**src/rtl/vme_defs.sv**
```systemverilog
// Shared VME controller definitions: signal polarity, arbiter state encoding,
// default timeouts and the level-selection helper used by the arbiter.
package vme_defs;

  localparam logic ACTIVE   = 1'b0;
  localparam logic INACTIVE = 1'b1;

  localparam int DEF_GRANT_TIMEOUT = 32;
  localparam int DEF_BUS_TIMEOUT   = 256;
  localparam int DEF_CNT_W         = 9;

  typedef enum logic [1:0] {
    ARB_IDLE  = 2'd0,
    ARB_GRANT = 2'd1,
    ARB_OWNED = 2'd2
  } arb_state_t;

  // Round robin searches ptr-1, ptr-2, ... with wrap; the nearest candidate is
  // visited last so it wins.
  function automatic logic [1:0] pick_level(input logic [3:0] br_b,
                                            input logic       rr,
                                            input logic [1:0] ptr);
    logic [1:0] lvl;
    logic [1:0] cand;
    lvl  = 2'd0;
    cand = 2'd0;
    if (rr) begin
      for (int i = 3; i >= 0; i--) begin
        cand = ptr - 2'(i + 1);
        if (br_b[cand] == ACTIVE) lvl = cand;
      end
    end else begin
      for (int i = 0; i < 4; i++) begin
        if (br_b[i] == ACTIVE) lvl = 2'(i);
      end
    end
    return lvl;
  endfunction

endpackage

```
**src/rtl/vme_bus_timer.sv**
```systemverilog
// Global bus timer: forces BERR when a data strobe stays unanswered too long,
// and holds it until the strobe is withdrawn.
module vme_bus_timer
  import vme_defs::*;
#(
  parameter int BUS_TIMEOUT = DEF_BUS_TIMEOUT,
  parameter int CNT_W       = DEF_CNT_W
) (
  input  logic       clock,
  input  logic       reset,
  input  logic [1:0] ds_s,
  input  logic       dtack_s,
  input  logic       berr_in_s,
  output logic       berr_out,
  output logic       timeout_event
);

  localparam logic [CNT_W-1:0] LIMIT_LAST = CNT_W'(BUS_TIMEOUT - 1);
  localparam logic [CNT_W-1:0] LIMIT_SAT  = CNT_W'(BUS_TIMEOUT);

  logic [CNT_W-1:0] cnt;
  logic             armed;

  // A DTACK or foreign BERR seen on the limit cycle disarms, so it wins the race.
  assign armed = (ds_s != 2'b11) && (dtack_s == INACTIVE) &&
                 (berr_in_s == INACTIVE) && (berr_out == INACTIVE);

  always_ff @(posedge clock or negedge reset) begin
    if (!reset) begin
      cnt           <= '0;
      berr_out      <= INACTIVE;
      timeout_event <= 1'b0;
    end else begin
      timeout_event <= 1'b0;
      if (berr_out == ACTIVE) begin
        if (ds_s == 2'b11) begin
          berr_out <= INACTIVE;
          cnt      <= '0;
        end
      end else if (armed) begin
        if (cnt == LIMIT_LAST) begin
          berr_out      <= ACTIVE;
          timeout_event <= 1'b1;
        end
        if (cnt != LIMIT_SAT) cnt <= cnt + CNT_W'(1);
      end else begin
        cnt <= '0;
      end
    end
  end

endmodule

```
**src/rtl/vme_sync2.sv**
```systemverilog
// Generic two-flop synchronizer for one active-low asynchronous line; idles inactive.
module vme_sync2
  import vme_defs::*;
(
  input  logic clock,
  input  logic reset,
  input  logic d,
  output logic q
);

  logic meta;

  always_ff @(posedge clock or negedge reset) begin
    if (!reset) begin
      meta <= INACTIVE;
      q    <= INACTIVE;
    end else begin
      meta <= d;
      q    <= meta;
    end
  end

endmodule

```
**src/rtl/vme_system_controller.sv**
```systemverilog
// VME slot-1 system controller: bus arbiter driving the BG daisy-chain heads
// plus the global bus timer.
//
// state     | meaning
// ARB_IDLE  | no grant out; arbitrate when a request is seen and BBSY is free
// ARB_GRANT | one BG low, waiting for the requester to take BBSY
// ARB_OWNED | bus taken, all BG high until BBSY is released
module vme_system_controller
  import vme_defs::*;
#(
  parameter bit ARB_ROUND_ROBIN = 1'b0,
  parameter int GRANT_TIMEOUT   = DEF_GRANT_TIMEOUT,
  parameter int BUS_TIMEOUT     = DEF_BUS_TIMEOUT,
  parameter int CNT_W           = DEF_CNT_W
) (
  input  logic       clock,
  input  logic       reset,
  input  logic [3:0] vme_bus_request,
  input  logic       vme_bus_busy,
  output logic [3:0] vme_bus_grant,
  input  logic [1:0] vme_ds,
  input  logic       vme_dtack,
  input  logic       vme_berr_in,
  output logic       vme_berr_out,
  output logic [1:0] granted_level,
  output logic       timeout_event
);

  localparam logic [CNT_W-1:0] GRANT_LAST = CNT_W'(GRANT_TIMEOUT - 1);

  logic [8:0] async_in;
  logic [8:0] sync_out;
  logic [3:0] br_s;
  logic       bbsy_s;
  logic [1:0] ds_s;
  logic       dtack_s;
  logic       berr_in_s;

  assign async_in = {vme_bus_request, vme_bus_busy, vme_ds, vme_dtack, vme_berr_in};
  assign {br_s, bbsy_s, ds_s, dtack_s, berr_in_s} = sync_out;

  for (genvar i = 0; i < 9; i++) begin : g_sync
    vme_sync2 u_sync (
      .clock (clock),
      .reset (reset),
      .d     (async_in[i]),
      .q     (sync_out[i])
    );
  end

  arb_state_t       state;
  logic [CNT_W-1:0] arb_cnt;
  logic [1:0]       rr_ptr;
  logic [1:0]       sel_level;
  logic             any_req;

  assign any_req   = (br_s != 4'b1111);
  assign sel_level = pick_level(br_s, ARB_ROUND_ROBIN, rr_ptr);

  always_ff @(posedge clock or negedge reset) begin
    if (!reset) begin
      state         <= ARB_IDLE;
      arb_cnt       <= '0;
      rr_ptr        <= '0;
      vme_bus_grant <= 4'b1111;
      granted_level <= '0;
    end else begin
      case (state)
        ARB_IDLE: begin
          if (any_req && (bbsy_s == INACTIVE)) begin
            vme_bus_grant <= ~(4'b0001 << sel_level);
            granted_level <= sel_level;
            arb_cnt       <= '0;
            state         <= ARB_GRANT;
          end
        end
        ARB_GRANT: begin
          if (bbsy_s == ACTIVE) begin
            vme_bus_grant <= 4'b1111;
            state         <= ARB_OWNED;
            if (ARB_ROUND_ROBIN) rr_ptr <= granted_level;
          end else if (arb_cnt == GRANT_LAST) begin
            vme_bus_grant <= 4'b1111;
            state         <= ARB_IDLE;
          end else begin
            arb_cnt <= arb_cnt + CNT_W'(1);
          end
        end
        ARB_OWNED: begin
          if (bbsy_s == INACTIVE) state <= ARB_IDLE;
        end
        default: begin
          vme_bus_grant <= 4'b1111;
          state         <= ARB_IDLE;
        end
      endcase
    end
  end

  vme_bus_timer #(
    .BUS_TIMEOUT (BUS_TIMEOUT),
    .CNT_W       (CNT_W)
  ) u_bus_timer (
    .clock         (clock),
    .reset         (reset),
    .ds_s          (ds_s),
    .dtack_s       (dtack_s),
    .berr_in_s     (berr_in_s),
    .berr_out      (vme_berr_out),
    .timeout_event (timeout_event)
  );

endmodule

```
**config.mk**
```make
export PLATFORM = ihp-sg13g2
export DESIGN_NAME = vme_system_controller
export DESIGN_NICKNAME = d
export VERILOG_FILES = /design/src/rtl/vme_defs.sv /design/src/rtl/vme_bus_timer.sv /design/src/rtl/vme_sync2.sv /design/src/rtl/vme_system_controller.sv
export SDC_FILE = /design/constraint.sdc
export NUM_CORES = 1
export LEC_CHECK = 0
export BUFFER_PORTS_ARGS = -buffer_cell sg13g2_buf_2
export CAP_MARGIN = 20
export CORE_MARGIN = 18
export CORE_UTILIZATION = 62
export CTS_CLUSTER_DIAMETER = 60
export DETAILED_ROUTE_END_ITERATION = 7
export PLACE_DENSITY = 0.94
export SLEW_MARGIN = 20
export SYNTH_ARGS = -nofsm -noshare
export SYNTH_HDL_FRONTEND = slang
export SYNTH_SLANG_ARGS = --single-unit
export TNS_END_PERCENT = 100
```
**constraint.sdc**
```tcl
create_clock -name clock -period 2.15 [get_ports clock]
set_clock_uncertainty 0.1 [all_clocks]
set_input_delay 0.3225 -clock clock [delete_from_list [all_inputs] [get_ports clock]]
set_output_delay 0.3225 -clock clock [all_outputs]
set_load 0.1 [all_outputs]
```
Word-level counts from Yosys, hierarchy flattened
Cells that the tools add are included.
W data, S select, Z words.
Operators by class
  $add $sub $neg: 2
  eq/ne operators: 14
  shifts and indexed selects: 1
  mux-type cells: 27
  bitwise operators: 2
  reductions and logical operators: 12
Operators with widths (count)
  $mux W9: 7
  $add A9 B1 Y9 const B: 2
  $pmux W9 S2: 1
  $mux W2: 6
  $mux W4: 3
  $pmux W4 S3: 1
  $eq A9 B5 Y1 const B: 1
  $eq A9 B8 Y1 const B: 1
  $ne A9 B9 Y1 const B: 1
  $mux W1: 8
  $ne A2 B2 Y1 const B: 3
  $ne A3 B3 Y1 const B: 2
  $pmux W2 S3: 1
  $reduce_and A3 Y1: 2
  $eq A2 B2 Y1 const B: 2
  $logic_and A1 B1 Y1: 4
  $ne A2 B1 Y1 const B: 2
  $ne A4 B4 Y1 const B: 1
  $not A4 Y4: 1
  $reduce_and A2 Y1: 2
  $reduce_and A4 Y1: 1
  $reduce_bool A2 Y1: 2
  $shl A1 B2 Y4 const A: 1
  $eq A2 B1 Y1 const B: 1
  2 further kinds: 2
Word-level totals
  flip-flop bits (word level): 46
  input bits: 11
  output and inout port bits: 8
  word-level logic and storage cells: 83

Logic depth before layout (Yosys ltp)
Gate-level depths: netlist of run 1.
  depth after elaboration: 7
  mapped depth: 6
  gate-level depth less buffers: 4

Modules after synthesis
A second synthesis of run 1 with hierarchy kept.
Unflattened totals
  cell total of the unflattened synthesis: 195
  area, all modules: 3732.2 sq um
Modules (own cells, without submodules)
  vme_system_controller: instances 1, cells each 95, area an instance 1647.5 sq um, seq. area each 832.8 sq um
  vme_bus_timer: instances 1, cells each 64, area an instance 1072.3 sq um, seq. area each 538.9 sq um
  vme_sync2: instances 9, cells each 4, area an instance 112.5 sq um, seq. area each 98.0 sq um

Worst setup path before layout of run 1
Ideal clock, no wire load.
  path type: register to register
  start point: register u_bus_timer.berr_out
  end point: register u_bus_timer.cnt[8]
  library setup time: 0.119 ns
  arrival: 0.904 ns
  data required time: 1.931 ns
  setup slack: 1.028 ns
  cell stages (with the launch flop): 5
  buffers on the path: 0
  period minus slack after synthesis: 1.122 ns
  cell sequence: dfrbpq_1 inv_1 nor2_1 a21o_1 a21o_1
Between the ends
  longest elaborated chain between the ends: 3
  elaborated cells between the ends (all ways): 6
  classes of those cells: 1 x eq/ne; 2 x mux; 3 x reduce/logical
RTL lines
  start, declared: RTL line vme_bus_timer.sv:14  | output logic berr_out,
  start signal, assigned: RTL line vme_bus_timer.sv:31  | berr_out <= INACTIVE;
  start signal, assigned: RTL line vme_bus_timer.sv:37  | berr_out <= INACTIVE;
  start signal, assigned: RTL line vme_bus_timer.sv:42  | berr_out <= ACTIVE;
  $logic_and A1 B1 Y1: RTL line vme_bus_timer.sv:26  | (berr_in_s == INACTIVE) && (berr_out == INACTIVE);
  $ne A3 B3 Y1 (no source line) or $mux W9 (tied branches)
  $reduce_and A2 Y1 (no source line) or $mux W9 (tied branches)
  end signal, assigned: RTL line vme_bus_timer.sv:45  | if (cnt != LIMIT_SAT) cnt <= cnt + CNT_W'(1);
  end, declared: RTL line vme_bus_timer.sv:21  | logic [CNT_W-1:0] cnt;
Several ways; a longest one is shown, not always the timed one.
A chain may end at the register's enable or synchronous reset.

Worst setup path after layout of run 1
  start point: register state[1]
  end point: register vme_bus_grant[1]
Between the ends
  longest elaborated chain between the ends: 3
  elaborated cells between the ends (all ways): 8
  classes of those cells: 4 x eq/ne; 1 x mux; 1 x bitwise; 2 x reduce/logical
RTL lines
  start, declared: RTL line vme_system_controller.sv:51  | arb_state_t state;
  start signal, assigned: RTL line vme_system_controller.sv:62  | state <= ARB_IDLE;
  start signal, assigned: RTL line vme_system_controller.sv:74  | state <= ARB_GRANT;
  start signal, assigned: RTL line vme_system_controller.sv:80  | state <= ARB_OWNED;
  $eq A2 B1 Y1 (tied with other cells): RTL line vme_system_controller.sv:68  | case (state)
  $ne A3 B3 Y1 (no source line) (tied with other cells)
  $reduce_and A3 Y1 (no source line)
  end signal, assigned: RTL line vme_system_controller.sv:71  | vme_bus_grant <= ~(4'b0001 << sel_level);
  end, declared: RTL line vme_system_controller.sv:20  | output logic [3:0] vme_bus_grant,
Several ways; a longest one is shown, not always the timed one.

==> impl_results.md, run 1 <==
* Worst-Skew Late Latency at between 0.2 and 0.25 ns
* DRT antenna net count at 0
* Number of global-route vias before repair at ~1.5k
* N_diodes at 0
* CP Data Required Time at between 2 and 2.5 ns
* Final routed DRC violation total at 0
* First-pass GRT wire length at around 8.5 mm
* RR Startpoint: state[1]
* Final setup viols at 0
* Largest net degree at the start of global routing at 9
* Resize count post-CTS at 0
* Num CTS Buffers at 9
* DRT Pass-1 Iters at 4
* RSZ-0062 raised after global routing: no
* Setup TNS at 0 ns
* Cell taking the most area after synthesis: dfrbpq_1
* CTS tree: done
* Top post-synthesis cells by count: dfrbpq_1 (46), inv_1 (27), nor2_1 (15)
* Synth top area cells: dfrbpq_1 (61%), inv_1 (4.0%), nor2_1 (3.0%)
* Hold WC Path Type: flip-flop to flip-flop
* Max Slew Vio Count at 0
* Area growth, synth to finish at 8.55%
* Most frequent cell after synthesis: dfrbpq_1
* Power per cell area at around 490 nW/um^2
* Worst-path fanout max at 8
* Peak VDD IR at 0.00573 V
* Post-synth top area share at 0.614
* Layout cell share with drive strength beyond 1 at 0.137
* Starting Density at 0.636
* Cell Chain, Critical Path: or2_1, nor3_2, buf_1, nand3_1, o21ai_1
* Routed length per instance at between 20 and 25 um
* Vias per cell at 6.10
* Final Hold Viols at 0
* Unique masters post-synth at 31
* Setup crit start kind: flip-flop
* Syn nets at 210
* Synth Instances at just under 200
* Max Root-Sink Buffers at 2
* Pwr Total at between 1500 and 2000 uW
* Core Area at ~5800 sq um
* Gr ovfl total at 0
* Worst Path Arrival at 1.26 ns
* Avg Inst Size Synth at 18.5 sq um
* Placed instance area at between 3000 and 4000 sq um
* Fmax at a little under 800 MHz
* Rows at 20
* Die X at roughly 110 um
* Number of max-cap violations at 0
* Clock sinks at 46
* Synth warn at 1
* Sequential element share of the synthesized area at 0.614
* Vias at between 1k and 1.5k
* Design area at approximately 4000 sq um
* Hold Startpoint: g_sync[8].u_sync.meta
* Die area at between 10000 and 15000 sq um
* P_leak at around 0.13 uW
* Ports at 19
* Fill count at roughly 270
* Post-Route WL at around 5.0 mm
* Critical path class: flip-flop to flip-flop
* Number of H-tree levels at 3
* Overall Global Routing Usage at 0.0619
* DIE HEIGHT at 113 um
* Num tapcells at 0
* Synth Cell Area at ~3700 sq um
* Initial antenna violation count at 0
* Max_slew headroom at 0.878
* Final min period at 1.27 ns
* IO Port Bufs at 18
* Pins over their fanout limit at 0
* Slowest cell on the critical path: dfrbpq_1
* Status: completed
* CTS root buf: buf_4
* Worst Setup SP: state[1]
* Initial DRC count at 82
* CP peak stage delay at roughly 0.22 ns
* Slew at the pin closest to its max-slew limit at between 0.3 and 0.4 ns
* Post-CTS Hold Fix Bufs at 0
* Synthesized flop and latch total at 46
* Post-CTS setup buffers at 0
* Ys flop type: dfrbpq_1
* Gp weighted congestion at approximately 0.48
* DP HPWL at approximately 3.7 mm
* CP endpoint kind: flip-flop
* Clock slew at reported path FFs at about 0.050 ns
* # nets final at 244
* Final Cycle Share at 0.590
[path summary, 6_finish.rpt]
kind | to | slack, ns | depth (start not counted)
min reg2reg | g_sync[8].u_sync.q | 0.09 | 0
max reg2reg | vme_bus_grant[1] | 0.88 | 5
min | g_sync[8].u_sync.q | 0.09 | 0
max | vme_bus_grant[1] | 0.88 | 5
min in group asynchronous | g_sync[5].u_sync.meta | 0.20 | 1
max in group asynchronous | u_bus_timer.berr_out | 1.22 | 3
[flip-flops by register name (all words and copies together) (netlist names)]
| name | flops |
|---|---|
| u_bus_timer.berr_out | 1 |
| granted_level | 2 |
| state | 2 |
| g_sync.u_sync.q | 9 |
| g_sync.u_sync.meta | 9 |
| u_bus_timer.cnt | 9 |
| u_bus_timer.timeout_event | 1 |
| arb_cnt | 9 |
| vme_bus_grant | 4 |
[where the power goes]
part	internal [uW]	total, uW	switching (uW)
logic	78.3	311	233
clock network	156	329	173
registers	1260	1300	40.6
total	1490	1940	446
[worst max-delay path: cells and delay by family (launching register included)]
kind / cells / cell delay, ns
buf+inv: 1 / 0.21
simple gates: 3 / 0.54
compound gates: 1 / 0.06
flops: 1 / 0.22
[final cells by class]
type                            instances  area, sq um  share of cell area
Timing Repair Buffer                   27          229              0.0574
Multi-Input combinational cell        122         1220               0.305
Sequential cell                        46         2250               0.565
Clock buffer                            9          131              0.0328
Inverter                               27          147              0.0369
Clock inverter                          2         10.9             0.00273
[stage by stage]
| stage | utilization | setup slack [ns] | hold WS [ns] | cells |
|---|---|---|---|---|
| 6_report | 0.691 | 0.881 | 0.0896 | 233 |
| 5_1_grt | 0.691 | 0.750 | 0.0736 | 233 |
| 4_1_cts | 0.691 | 0.890 | 0.0915 | 233 |
| 3_5_place_dp | 0.666 | 0.902 | 0.0842 | 222 |
| 3_3_place_gp | 0.666 | 0.953 | 0.0840 | 222 |
| 2_1_floorplan | - | 1.03 | 0.0836 | 199 |
[placed cells by master, fill, tap and decap left out, drive strengths merged]
| cell | Yosys | routed |
|---|---|---|
| a21oi | 13 | 13 |
| nand2 | 12 | 12 |
| nor3 | 10 | 10 |
| nand3 | 10 | 10 |
| dfrbpq | 46 | 46 |
| or3 | 2 | 2 |
| or4 | 1 | 1 |
| or2 | 7 | 7 |
| a22oi | 7 | 7 |
| inv | 27 | 29 |
| buf | 4 | 36 |
| nor2 | 16 | 16 |
| nor4 | 5 | 5 |
| o21ai | 12 | 12 |
| and4 | 3 | 3 |
| a21o | 3 | 3 |
| nand3b | 2 | 2 |
| nor2b | 1 | 1 |
| nand2b | 2 | 2 |
| mux2 | 4 | 4 |
| xor2 | 1 | 1 |
| and2 | 3 | 3 |
| nand4 | 5 | 5 |
| and3 | 3 | 3 |
[logic make-up (layout without fill, tap and decap cells)]
family	after synthesis	in the layout	synth area share
and+or+nand+nor	82	82	0.213
buffers and inverters	31	65	0.0553
AOI/OAI and AO/OA	35	35	0.0943
xor gates and xnor gates	1	1	0.00395
muxes	4	4	0.0198
DFF	46	46	0.614
[routing by layer]
metal   routed length [um]  global-route usage  part of all wire  vias up
Metal1                   -                   -                 -      786
Metal2                2880               0.167              0.57      608
Metal3                1980              0.0892              0.40       28
Metal4                 156             0.00114             0.031        0
Metal5                   0                   0                 0        -
No activity file was read; power rests on OpenSTA's default activity.
==> run 2: changes to the inputs <==
- CORE_UTILIZATION: 62 -> 52
- PLACE_DENSITY: 0.94 -> 0.85
- clock period: 2.15 -> 1.06 ns (I/O delays scaled with it)
==> run 2 against run 1 <==
The flow now finishes with violations (setup timing). Hold slack worse by 0.011 ns. Cell area is 18% higher. Global-route usage hardly changed. Final cell count is 27% higher. Utilization is 1.7 points higher. Via count is 21% higher. Register-to-register slack worse by 1.0 ns. Clock power is 120% higher. Sequential power is 100% higher. Die area is 13% higher. Clock-buffer cell count is 4 higher. Fmax is 3.9% higher. Critical endpoint is now u_bus_timer.berr_out.
==> impl_results.md, run 2 (same netlist as run 1, synthesis figures left out) <==
* Status: complete, but fails checks
* Violated checks: setup timing
* Placed insts at 260 (+17%)
* Critical path class: flip-flop to flip-flop
* Post-Route WL at 6.70 mm (+34%)
* Gr ovfl total at 0 (unchanged)
* Slew at the pin closest to its max-slew limit at 0.230 ns (-0.0759 ns)
* Hold WS at 0.0786 ns (-0.0111 ns)
* Starting Density at 0.554 (-0.0826)
* Worst Setup SP: u_bus_timer.cnt[0]
* Num CTS Buffers at 9 (unchanged)
* Worst-Skew Late Latency at 0.23 ns (about the same)
* P_leak at 0.157 uW (+18%)
* Placed instance area at 4160 sq um (+8.3%)
* Clock sinks at 46 (unchanged)
* Post-route insts no fill at 295 (+27%)
* Clock slew at reported path FFs at 0.05 ns (about the same)
* Largest net degree at the start of global routing at 9 (unchanged)
* Design area at 4690 sq um (+18%)
* CTS root buf: buf_4
* R2R depth at 5 (unchanged)
* Die X at 120 um (+6.3%)
* Peak VDD IR at 0.00649 V (+13%)
* Final Hold Viols at 0 (unchanged)
* CTS tree: done
* CP Data Required Time at 1.06 ns (-1.08 ns)
* Max Root-Sink Buffers at 2 (unchanged)
* Max_slew headroom at 0.908 (+0.0303)
* Worst Path Arrival at 1.23 ns (-0.03 ns)
* Gp weighted congestion at 0.470 (-1.7%)
* Flop2flop setup slack at -0.16 ns (-1.04 ns)
* Num tapcells at 0 (unchanged)
* Number of global-route vias before repair at 1699 (+16%)
* Initial DRC count at 84 (+2.4%)
* Commonest non-fill, non-tap cells in the layout: buf_1 (50), dfrbpq_1 (35), inv_1 (28)
* Final Cycle Share at 1.15 (+0.562)
* Ports at 19 (unchanged)
* Fmax at 819 MHz (+3.9%)
* RSZ-0062 raised after global routing: yes
* Pins over their fanout limit at 0 (unchanged)
* R2R Path End: u_bus_timer.berr_out
* Commonest non-fill, non-tap cell in the layout: buf_1
* Final setup viols at 8 (+8)
* First-pass GRT wire length at 9.87 mm (+16%)
* Vias at 1727 (+21%)
* Power per cell area at 890 nW/um^2 (+83%)
* Vias per cell at 5.85 (-4.1%)
* IO Port Bufs at 18 (unchanged)
* Area growth, synth to finish at 27.8%
* DIE HEIGHT at 120 um (+6.3%)
* DRT antenna net count at 0 (unchanged)
* Reg area at 2270 sq um (+0.89%)
* Final routed DRC violation total at 0 (unchanged)
* Max Slew Vio Count at 0 (unchanged)
* Final min period at 1.22 ns (-0.0478 ns)
* Core Area at 6630 sq um (+15%)
* Layout cell share with drive strength beyond 1 at 0.234 (+0.0966)
* Overall Global Routing Usage at 0.0615 (-0.000324)
* Number of max-cap violations at 0 (unchanged)
* Initial antenna violation count at 0 (unchanged)
* Fill count at 274 (+2.6%)
* # nets final at 302 (+24%)
* Setup TNS at -0.340 ns (-0.340 ns)
* Final setup margin at -0.162 ns (-1.04 ns)
* Hold WC Path Type: primary input to asynchronous set/reset pin
* Number of H-tree levels at 3 (unchanged)
* N_diodes at 0 (unchanged)
* RR Startpoint: u_bus_timer.cnt[0]
* Worst-path fanout max at 5 (-3)
* Die area at 14400 sq um (+13%)
* Final core utilization at 0.708 (+0.0171)
* Setup crit start kind: flip-flop
* Rows at 21 (+5.0%)
* CP endpoint kind: flip-flop
* DP HPWL at 4.06 mm (+8.2%)
* Routed length per instance at 22.7 um (+5.5%)
* DRT Pass-1 Iters at 4 (unchanged)
* Multi-input gate area at 1290 sq um (+6.4%)
[run 2: changes by cell type in the layout (fill, tap and decap cells not counted), moves of 7 or more]
cell / delta
buf_1: +41
buf_2: +7
dlygate4sd3_1: +9
dfrbpq_1: -11
dfrbpq_2: +11
[run 2: layer usage]
metal	wire length, um	track usage	vias to the layer above
Metal5	0	0	-
Metal4	194	0	0
Metal3	2790	0.0840	37
Metal2	3710	0.173	785
Metal1	-	-	905
[run 2: area by class of cell]
class / instances / share of cell area
multi-input cells: 122 / 0.276
clock inverters: 2 / 0.00232
repair buffers: 85 / 0.172
inverters: 27 / 0.0317
flip-flops and latches: 46 / 0.484
clock buffers: 13 / 0.0340
[run 2: what timing repair did]
action	CTS	global route
pin swaps	8	20
hold buffers	9	0
resized for setup	13	17
setup buffers	7	7
endpoints found under the setup margin	12	21
endpoints found under the hold margin	9	0
[run 2: how the worst max path moves through the flow]
stage / slack (ns) / end / cells after the start
3_5_place_dp: -0.05 / arb_cnt[0] / 6
6_report: -0.16 / u_bus_timer.berr_out / 5
5_1_grt: -0.21 / u_bus_timer.berr_out / 5
4_1_cts: 0.003 / u_bus_timer.cnt[4] / 4
2_1_floorplan: 0.009 / vme_bus_grant[1] / 6
3_3_place_gp: -0.005 / arb_cnt[0] / 6
[run 2: worst max-delay path, stage by stage (launching register included)]
cell and delay, ns:
dfrbpq_2 0.21, and4_2 0.25, buf_1 0.12, and3_1 0.18, nand4_1 0.18, nand2b_1 0.07
[run 2: power by group]
group	total, uW	switching, uW	internal, uW
Sequential	2620	57.7	2560
Clock	740	380	360
Combinational	817	547	270
Total	4180	984	3190
[run 2: per-stage QoR]
stage                     setup slack, ns  power, uW
final                              -0.162       4180
after global placement           -0.00518       3340
after global routing               -0.211       4320
after floorplan                   0.00933       3150
after detailed placement          -0.0465       3360
after CTS                         0.00337       4130
==> run 3: changes to the inputs <==
- CORE_ASPECT_RATIO: not set -> 0.6
- SETUP_SLACK_MARGIN: not set -> 0.1
==> run 3 against run 2 <==
The flow still finishes with violations (setup timing). Clock-buffer cell count unchanged. Hold slack better by 0.0027 ns. Die area up 1.4%. Combinational power up 17%. Flip-flop and latch count unchanged. Sequential share of layout area down 1.5 points. Highest routed layer is now Metal5.
==> impl_results.md, run 3 (same netlist as run 1, synthesis figures left out) <==
* Status: complete, but fails checks
* Violated checks: setup timing
* # nets final at 305 (+0.99%)
* Num tapcells at 0 (unchanged)
* Number of max-cap violations at 0 (unchanged)
* Gp weighted congestion at 0.469 (-0.23%)
* Final Hold Viols at 0 (unchanged)
* Slew at the pin closest to its max-slew limit at 0.286 ns (+0.0568 ns)
* Vias per cell at 6.17 (+5.4%)
* Routed length per instance at 23.8 um (+4.8%)
* Gr ovfl total at 0 (unchanged)
* RSZ-0062 raised after global routing: yes
* Flop2flop setup slack at -0.06 ns (+0.10 ns)
* Post-route insts no fill at 298 (+1.0%)
* Setup TNS at -0.382 ns (-0.0419 ns)
* Pins over their fanout limit at 0 (unchanged)
* Worst-path fanout max at 4 (-1)
* Area growth, synth to finish at 32.4%
* Worst-Skew Late Latency at 0.22 ns (about the same)
* Rows at 16 (-24%)
* Routed wl Metal4 at 408 um (+110%)
* DRT antenna net count at 0 (unchanged)
* Max Slew Vio Count at 0 (unchanged)
* Setup crit start kind: flip-flop
* Final setup viols at 11 (+3)
* Placed insts at 250 (-3.8%)
* Final Cycle Share at 1.06 (-0.0969)
* DIE HEIGHT at 101 um (-16%)
* N_diodes at 0 (unchanged)
* Power per cell area at 886 nW/um^2 (-0.44%)
* IO Port Bufs at 18 (unchanged)
* Number of global-route vias before repair at 1774 (+4.4%)
* Clock sinks at 46 (unchanged)
* Number of H-tree levels at 3 (unchanged)
* Die area at 14600 sq um (+1.4%)
* Critical path class: flip-flop to flip-flop
* Metal2 WL at 3.60 mm (-3.1%)
* CTS tree: done
* Vias at 1839 (+6.5%)
* Peak VDD IR at 0.00716 V (+10%)
* Initial DRC count at 140 (+67%)
* P_leak at 0.143 uW (-8.5%)
* Final min period at 1.12 ns (-0.103 ns)
* Core Area at 6530 sq um (-1.5%)
* First-pass GRT wire length at 11.0 mm (+11%)
* CTS root buf: buf_4
* Commonest non-fill, non-tap cell in the layout: buf_1
* Fmax at 894 MHz (+9.2%)
* Hold WC Path Type: primary input to asynchronous set/reset pin
* Die X at 144 um (+20%)
* Dpl ws at -0.0241 ns (+0.0224 ns)
* Overall Global Routing Usage at 0.0653 (+0.00378)
* Commonest non-fill, non-tap cells in the layout: buf_1 (46), dfrbpq_1 (30), inv_1 (28)
* Hold WS at 0.0813 ns (+0.00274 ns)
* Max_slew headroom at 0.886 (-0.0227)
* RR Startpoint: arb_cnt[3]
* Final routed DRC violation total at 0 (unchanged)
* Worst Setup SP: arb_cnt[3]
* Initial antenna violation count at 0 (unchanged)
* Final setup margin at -0.0588 ns (+0.103 ns)
* Layout cell share with drive strength beyond 1 at 0.315 (+0.0815)
* R2R depth at 5 (unchanged)
* Fill count at 253 (-7.7%)
* CP Data Required Time at 1.06 ns (about the same)
* Largest net degree at the start of global routing at 9 (unchanged)
* CP endpoint kind: flip-flop
* Num CTS Buffers at 9 (unchanged)
* Starting Density at 0.562 (+0.00831)
* DRT Pass-1 Iters at 4 (unchanged)
* Clock slew at reported path FFs at 0.04 ns (about the same)
* Worst Path Arrival at 1.12 ns (-0.11 ns)
* Post-Route WL at 7.09 mm (+5.8%)
* Metal3 routed WL at 3.08 mm (+10%)
* Max Root-Sink Buffers at 2 (unchanged)
* Ports at 19 (unchanged)
* DP HPWL at 4.38 mm (+8.1%)
==> run 3: changes by cell type in the layout (fill, tap and decap cells not counted), sizes merged <==
cell,change
buf,+3
==> run 3: power by group <==
| group | switching [uW] | internal (uW) |
|---|---|---|
| combinational | 592 | 363 |
| sequential | 62.0 | 2560 |
| clock | 366 | 360 |
==> run 3: what timing repair did <==
item,CTS,global route
setup endpoints to repair,26,33
endpoints found under the hold margin,9,0
setup buffers,17,7
hold buffers,9,0
pin swaps,34,11
gates resized for setup,30,26
gates cloned,0,0
==> run 3: final timing paths <==
kind / end
hold reg to reg: g_sync[8].u_sync.q
setup reg to reg: vme_bus_grant[0]
setup / recovery: vme_bus_grant[0]
max in group asynchronous: arb_cnt[3]
hold / removal: g_sync[2].u_sync.q
min in group clock: g_sync[8].u_sync.q
==> run 3: through the flow <==
| step | power, uW | cell area (sq um) | util |
|---|---|---|---|
| 2_1_floorplan | 3160 | 3730 | - |
| 3_3_place_gp | 3350 | 4120 | 0.631 |
| 3_5_place_dp | 3370 | 4120 | 0.631 |
| 4_1_cts | 4180 | 4690 | 0.719 |
| 5_1_grt | 4460 | 4860 | 0.744 |
| 6_report | 4310 | 4860 | 0.744 |
==> run 3: worst max-delay path, stage by stage (launching register included) <==
cell      delay, ns
dfrbpq_2       0.20
and4_1         0.18
nand3_1        0.13
a22oi_1        0.17
buf_2          0.14
o21ai_1        0.07
==> run 3: area by class of cell <==
class                   instances  area (sq um)  share of cell area
flip-flops and latches         46          2280               0.470
multi-input cells             122          1370               0.282
repair buffers                 88           887               0.183
clock buffers                  13           160              0.0328
inverters                      27           149              0.0306
clock inverters                 2          10.9             0.00224
==> run 3: routing by layer <==
layer / global-route usage / vias to the layer above / share of wire
Metal1: - / 912 / -
Metal2: 0.163 / 836 / 0.51
Metal3: 0.105 / 89 / 0.43
Metal4: 0 / 2 / 0.058
Metal5: 0 / - / 0.00099
